### src/rtl/mem_port_arbiter.sv
// Arbitrates the shared single-port RAM between FETCH and MEM, one fixed-latency
// transaction at a time, with MEM priority and a bounded FETCH starvation window.
module mem_port_arbiter #(
    parameter int ADDR_W   = 32,
    parameter int DATA_W   = 32,
    parameter int RAM_LAT  = 2,
    parameter int MAX_WAIT = 4
) (
    input  logic                            clock,
    input  logic                            reset,
    input  logic                            if_req,
    input  logic [ADDR_W-1:0]               if_addr,
    output logic [DATA_W-1:0]               if_rdata,
    output logic                            if_ready,
    output logic                            if_stall,
    input  logic                            mem_req,
    input  logic                            mem_we,
    input  logic [ADDR_W-1:0]               mem_addr,
    input  logic [DATA_W-1:0]               mem_wdata,
    output logic [DATA_W-1:0]               mem_rdata,
    output logic                            mem_ready,
    output logic                            mem_stall,
    output logic                            ram_en,
    output logic                            ram_we,
    output logic [ADDR_W-1:0]               ram_addr,
    output logic [DATA_W-1:0]               ram_wdata,
    input  logic [DATA_W-1:0]               ram_rdata,
    output logic [1:0]                      dbg_state,
    output logic [$clog2(MAX_WAIT+1)-1:0]   dbg_wait_cnt
);
    // Handshake: a requester raises req with its operands and holds them until
    // its ready pulse; the arbiter samples req only while IDLE and owns the
    // transaction from grant to the single RESP cycle, regardless of req.

    localparam int WCW = $clog2(MAX_WAIT + 1);
    localparam int LCW = (RAM_LAT > 1) ? $clog2(RAM_LAT) : 1;
    localparam logic [WCW-1:0] WAIT_MAX = WCW'(MAX_WAIT);
    localparam logic [LCW-1:0] LAT_LAST = LCW'(RAM_LAT - 1);

    typedef enum logic [1:0] {
        IDLE = 2'd0,
        BUSY = 2'd1,
        RESP = 2'd2
    } state_t;

    state_t           state;
    logic [WCW-1:0]   wait_cnt;
    logic [LCW-1:0]   lat_cnt;
    logic             owner_mem;
    logic             we_q;
    logic             grant_if;
    logic             grant_mem;

    // FETCH wins only when MEM is absent or FETCH has waited out its window.
    always_comb begin
        grant_if  = if_req && (!mem_req || (wait_cnt == WAIT_MAX));
        grant_mem = mem_req && !grant_if;
    end

    always_ff @(posedge clock or posedge reset) begin
        if (reset) begin
            state     <= IDLE;
            wait_cnt  <= '0;
            lat_cnt   <= '0;
            owner_mem <= 1'b0;
            we_q      <= 1'b0;
            if_ready  <= 1'b0;
            mem_ready <= 1'b0;
            if_rdata  <= '0;
            mem_rdata <= '0;
            ram_en    <= 1'b0;
            ram_we    <= 1'b0;
            ram_addr  <= '0;
            ram_wdata <= '0;
        end else begin
            ram_en <= 1'b0;
            ram_we <= 1'b0;
            case (state)
                IDLE: begin
                    if (grant_if || grant_mem) begin
                        state     <= BUSY;
                        lat_cnt   <= '0;
                        owner_mem <= grant_mem;
                        we_q      <= grant_mem && mem_we;
                        ram_en    <= 1'b1;
                        ram_we    <= grant_mem && mem_we;
                        ram_addr  <= grant_mem ? mem_addr : if_addr;
                        if (grant_mem) ram_wdata <= mem_wdata;
                        if (grant_if)
                            wait_cnt <= '0;
                        else if (if_req && (wait_cnt != WAIT_MAX))
                            wait_cnt <= wait_cnt + WCW'(1);
                    end
                end
                BUSY: begin
                    if (lat_cnt == LAT_LAST) begin
                        state <= RESP;
                        if (!we_q) begin
                            if (owner_mem) mem_rdata <= ram_rdata;
                            else           if_rdata  <= ram_rdata;
                        end
                        if (owner_mem) mem_ready <= 1'b1;
                        else           if_ready  <= 1'b1;
                    end else begin
                        lat_cnt <= lat_cnt + LCW'(1);
                    end
                end
                RESP: begin
                    if_ready  <= 1'b0;
                    mem_ready <= 1'b0;
                    state     <= IDLE;
                end
                default: state <= IDLE;
            endcase
        end
    end

    assign if_stall     = if_req & ~if_ready;
    assign mem_stall    = mem_req & ~mem_ready;
    assign dbg_state    = state;
    assign dbg_wait_cnt = wait_cnt;

endmodule

### config.mk
export PLATFORM = ihp-sg13g2
export DESIGN_NAME = mem_port_arbiter
export DESIGN_NICKNAME = d
export VERILOG_FILES = /design/src/rtl/mem_port_arbiter.sv
export SDC_FILE = /design/constraint.sdc
export NUM_CORES = 1
export LEC_CHECK = 0
export BUFFER_PORTS_ARGS = -buffer_cell sg13g2_buf_4
export CAP_MARGIN = 20
export CORE_AREA = 24 24 172 175
export DETAILED_ROUTE_END_ITERATION = 8
export DIE_AREA = 0 0 196 199
export PLACE_DENSITY = 0.86
export SETUP_SLACK_MARGIN = 0.1
export SYNTH_ARGS = -nofsm -noshare
export SYNTH_HDL_FRONTEND = slang
export SYNTH_SLANG_ARGS = --single-unit
### constraint.sdc
create_clock -name clock -period 4.19 [get_ports clock]
set_input_delay 0.838 -clock clock [delete_from_list [all_inputs] [get_ports clock]]
set_output_delay 0.838 -clock clock [all_outputs]
set_load 0.05 [all_outputs]
==> results.toml <==
[timing]
grt_setup_unrepaired = "false"
setup-tns-final_ps = 0
finalHoldViolations = 0
tightest_slew_ps = 502
drv_fanout = 1
setup_viol = 0
skew_ps = 5.15
drv_slew = 0
min_period_ps = 2230
min_period_over_period_pct = 53.3
relSlewSlack_pct = 80.0
fmax_mhz = 448
holdWs_ps = 317

[floorplanning]
die-width_um = 196
die_y_um = 199
taps = 0
dieArea_um2 = 39000
start_util_pct = 48.5
coreArea_um2 = 21800
io_pins = 272
row_count = 39

[power]
p_leak_nw = 547
p_per_area_nw_per_um2 = 469
peakVddDrop_v = 0.00579
power_mw = 7.53

[synthesis]
synth_cells = 369
synth_nets = 502
synth_top_area_share_pct = 64.8
synth_area_leaders = "dfrbpq_1 (65%), mux2_1 (27%), buf_8 (2.2%)"
yosysMostFrequentCell = "mux2_1"
synth_ff_type = "dfrbpq_1"
ys_seq_elements = 140
ys_warn_count = 1
ys_seq_area_share_pct = 64.8
yosysTopAreaCell = "dfrbpq_1"
avgSynthCellArea_um2 = 28.7
synthTopCellsByCount = "mux2_1 (156), dfrbpq_1 (140), o21ai_1 (11), buf_8 (10), buf_2 (9)"
synth_area_um2 = 10600
ys_types = 21

[drt]
post-route-drc-count = 0
metal3_length_um = 12700
vias = 4211
viasPerCell = 5.80
wl_metal4_um = 211
wl_um = 27500
ant_nets = 0
wl_metal2_um = 14400
firstDrtPassIters = 4
avgRoutedWirePerCell_um = 37.8
drt_iter0_drc = 198

[clock_network]
post-cts-setup-buffers = 0
insertion_delay_ps = 360
clock-sinks = 140
cts_buffer_depth = 3
numCtsBuffers = 49
path_clk_slew_ps = 20
holdBufCountCts = 0
cts_root_buffer = "buf_8"
cts_tree = "built"
cts_repair_resize_count = 0
cts_htree_levels = 5

[global_routing]
grt_pass1_wl_um = 39400
gr-usage-metal3_pct = 15.4
grt_pass1_vias = 4678
grt-busiest-layer = "Metal2"
grtUsagemetal2_pct = 22.7
grt_usage_pct = 9.33
grt-ovfl-total = 0
antenna_found_initial = 0
grt_start_max_net_pins = 17
metal4_usage_pct = 0

[worst_hold_path]
hp-class = "flop to flop"

[worst_setup_path]
crit_arrival_ps = 2480
setup.worst_path.start_class = "primary input"
path_class = "primary input to flop"
required_ps = 4430
path_max_fanout = 8
end_kind = "flop"

[placement]
dpl.hpwl_um = 22500
routabilityCongestion = 0.608
dp_cells = 665
placed_area_um2 = 14500
numPortBuffers = 271

[cells_and_area]
area_growth_pct = 51.6
drive_gt1_share_pct = 45.3
antenna_cells = 0
fillCellCount = 803
final_area_um2 = 16000
final_cells = 726
fin_nets = 849

[run]
maxCapViolCount = 0

[run_status]
failed_checks = "fanout limit"
status = "complete, but fails checks"
==> stage by stage <==
step / setup WS, ps / util (%)
CTS: 1980 / 73.6
detailed placement: 1590 / 66.4
finish: 1960 / 73.6
floorplan: 755 / -
global route: 1880 / 73.6
global placement: 1740 / 66.4
==> flip-flops by register name, indices dropped and copies added (netlist names) <==
| name | flops |
|---|---|
| if_ready | 1 |
| dbg_state | 2 |
| mem_ready | 1 |
| dbg_wait_cnt | 3 |
| ram_we | 1 |
| lat_cnt | 1 |
| mem_rdata | 32 |
| ram_wdata | 32 |
| we_q | 1 |
| if_rdata | 32 |
| owner_mem | 1 |
| ram_en | 1 |
| ram_addr | 32 |
==> kinds of logic after synthesis <==
group                  synth area share (%)
muxes                                  27.5
and+or+nand+nor                        2.52
DFF                                    64.8
buffers and inverters                  3.94
AOI/OAI and AO/OA                      1.20
==> critical path, cell delays in order <==
cell and delay (ps):
buf_4 80, nand2b_1 60, o21ai_1 400, buf_1 270, buf_1 220, buf_1 260
mux2_1 220, mux2_1 110
==> metal layers <==
metal / share of wire, % / vias to the layer above
Metal1: - / 2129
Metal5: 0.28 / -
Metal4: 0.77 / 10
Metal2: 53 / 2003
Metal3: 46 / 69
==> report_power, final <==
part | internal [mW] | total (mW) | switching (mW)
registers | 2.74 | 3.03 | 0.288
clock network | 1.14 | 1.62 | 0.482
logic | 1.24 | 2.88 | 1.64
==> layout make-up <==
class | instances | area [um^2] | area share (%)
clock buffers | 49 | 1500 | 9.38
clock inverters | 12 | 65.3 | 0.407
inverters | 7 | 39.9 | 0.249
multi-input cells | 201 | 3300 | 20.6
flip-flops and latches | 140 | 6860 | 42.8
repair buffers | 317 | 4270 | 26.6
==> placed cells by master (no fill, tap or decap) <==
| cell type | instances |
|---|---|
| buf_4 | 271 |
| buf_1 | 46 |
| mux2_1 | 156 |
| nand3b_1 | 1 |
| or3_2 | 1 |
| nand4_1 | 3 |
| o21ai_1 | 11 |
| dfrbpq_1 | 140 |
| buf_16 | 16 |
| buf_8 | 33 |
| nor2b_1 | 4 |
| inv_2 | 1 |
| nor2_2 | 1 |
| nor2_1 | 2 |
| nor3_2 | 2 |
| nand2_1 | 5 |
| nand2b_1 | 7 |
| and3_1 | 1 |
| mux2_2 | 4 |
| inv_1 | 18 |
| a21oi_1 | 3 |
==> final timing paths <==
check / startpoint / endpoint / slack (ps) / cells past startpoint
setup / recovery: if_req / ram_addr[12]$_DFFE_PP0P_ / 1960 / 8
hold / removal: mem_rdata[23]$_DFFE_PP0P_ / mem_rdata[23]$_DFFE_PP0P_ / 320 / 1
setup reg to reg: dbg_wait_cnt[1]$_DFFE_PP0P_ / ram_addr[12]$_DFFE_PP0P_ / 2180 / 7
hold reg to reg: mem_rdata[23]$_DFFE_PP0P_ / mem_rdata[23]$_DFFE_PP0P_ / 320 / 1
max in group asynchronous: reset / ram_addr[16]$_DFFE_PP0P_ / 2400 / 7
min in group asynchronous: reset / if_rdata[7]$_DFFE_PP0P_ / 800 / 2
No activity file was read; power rests on OpenSTA's default activity.
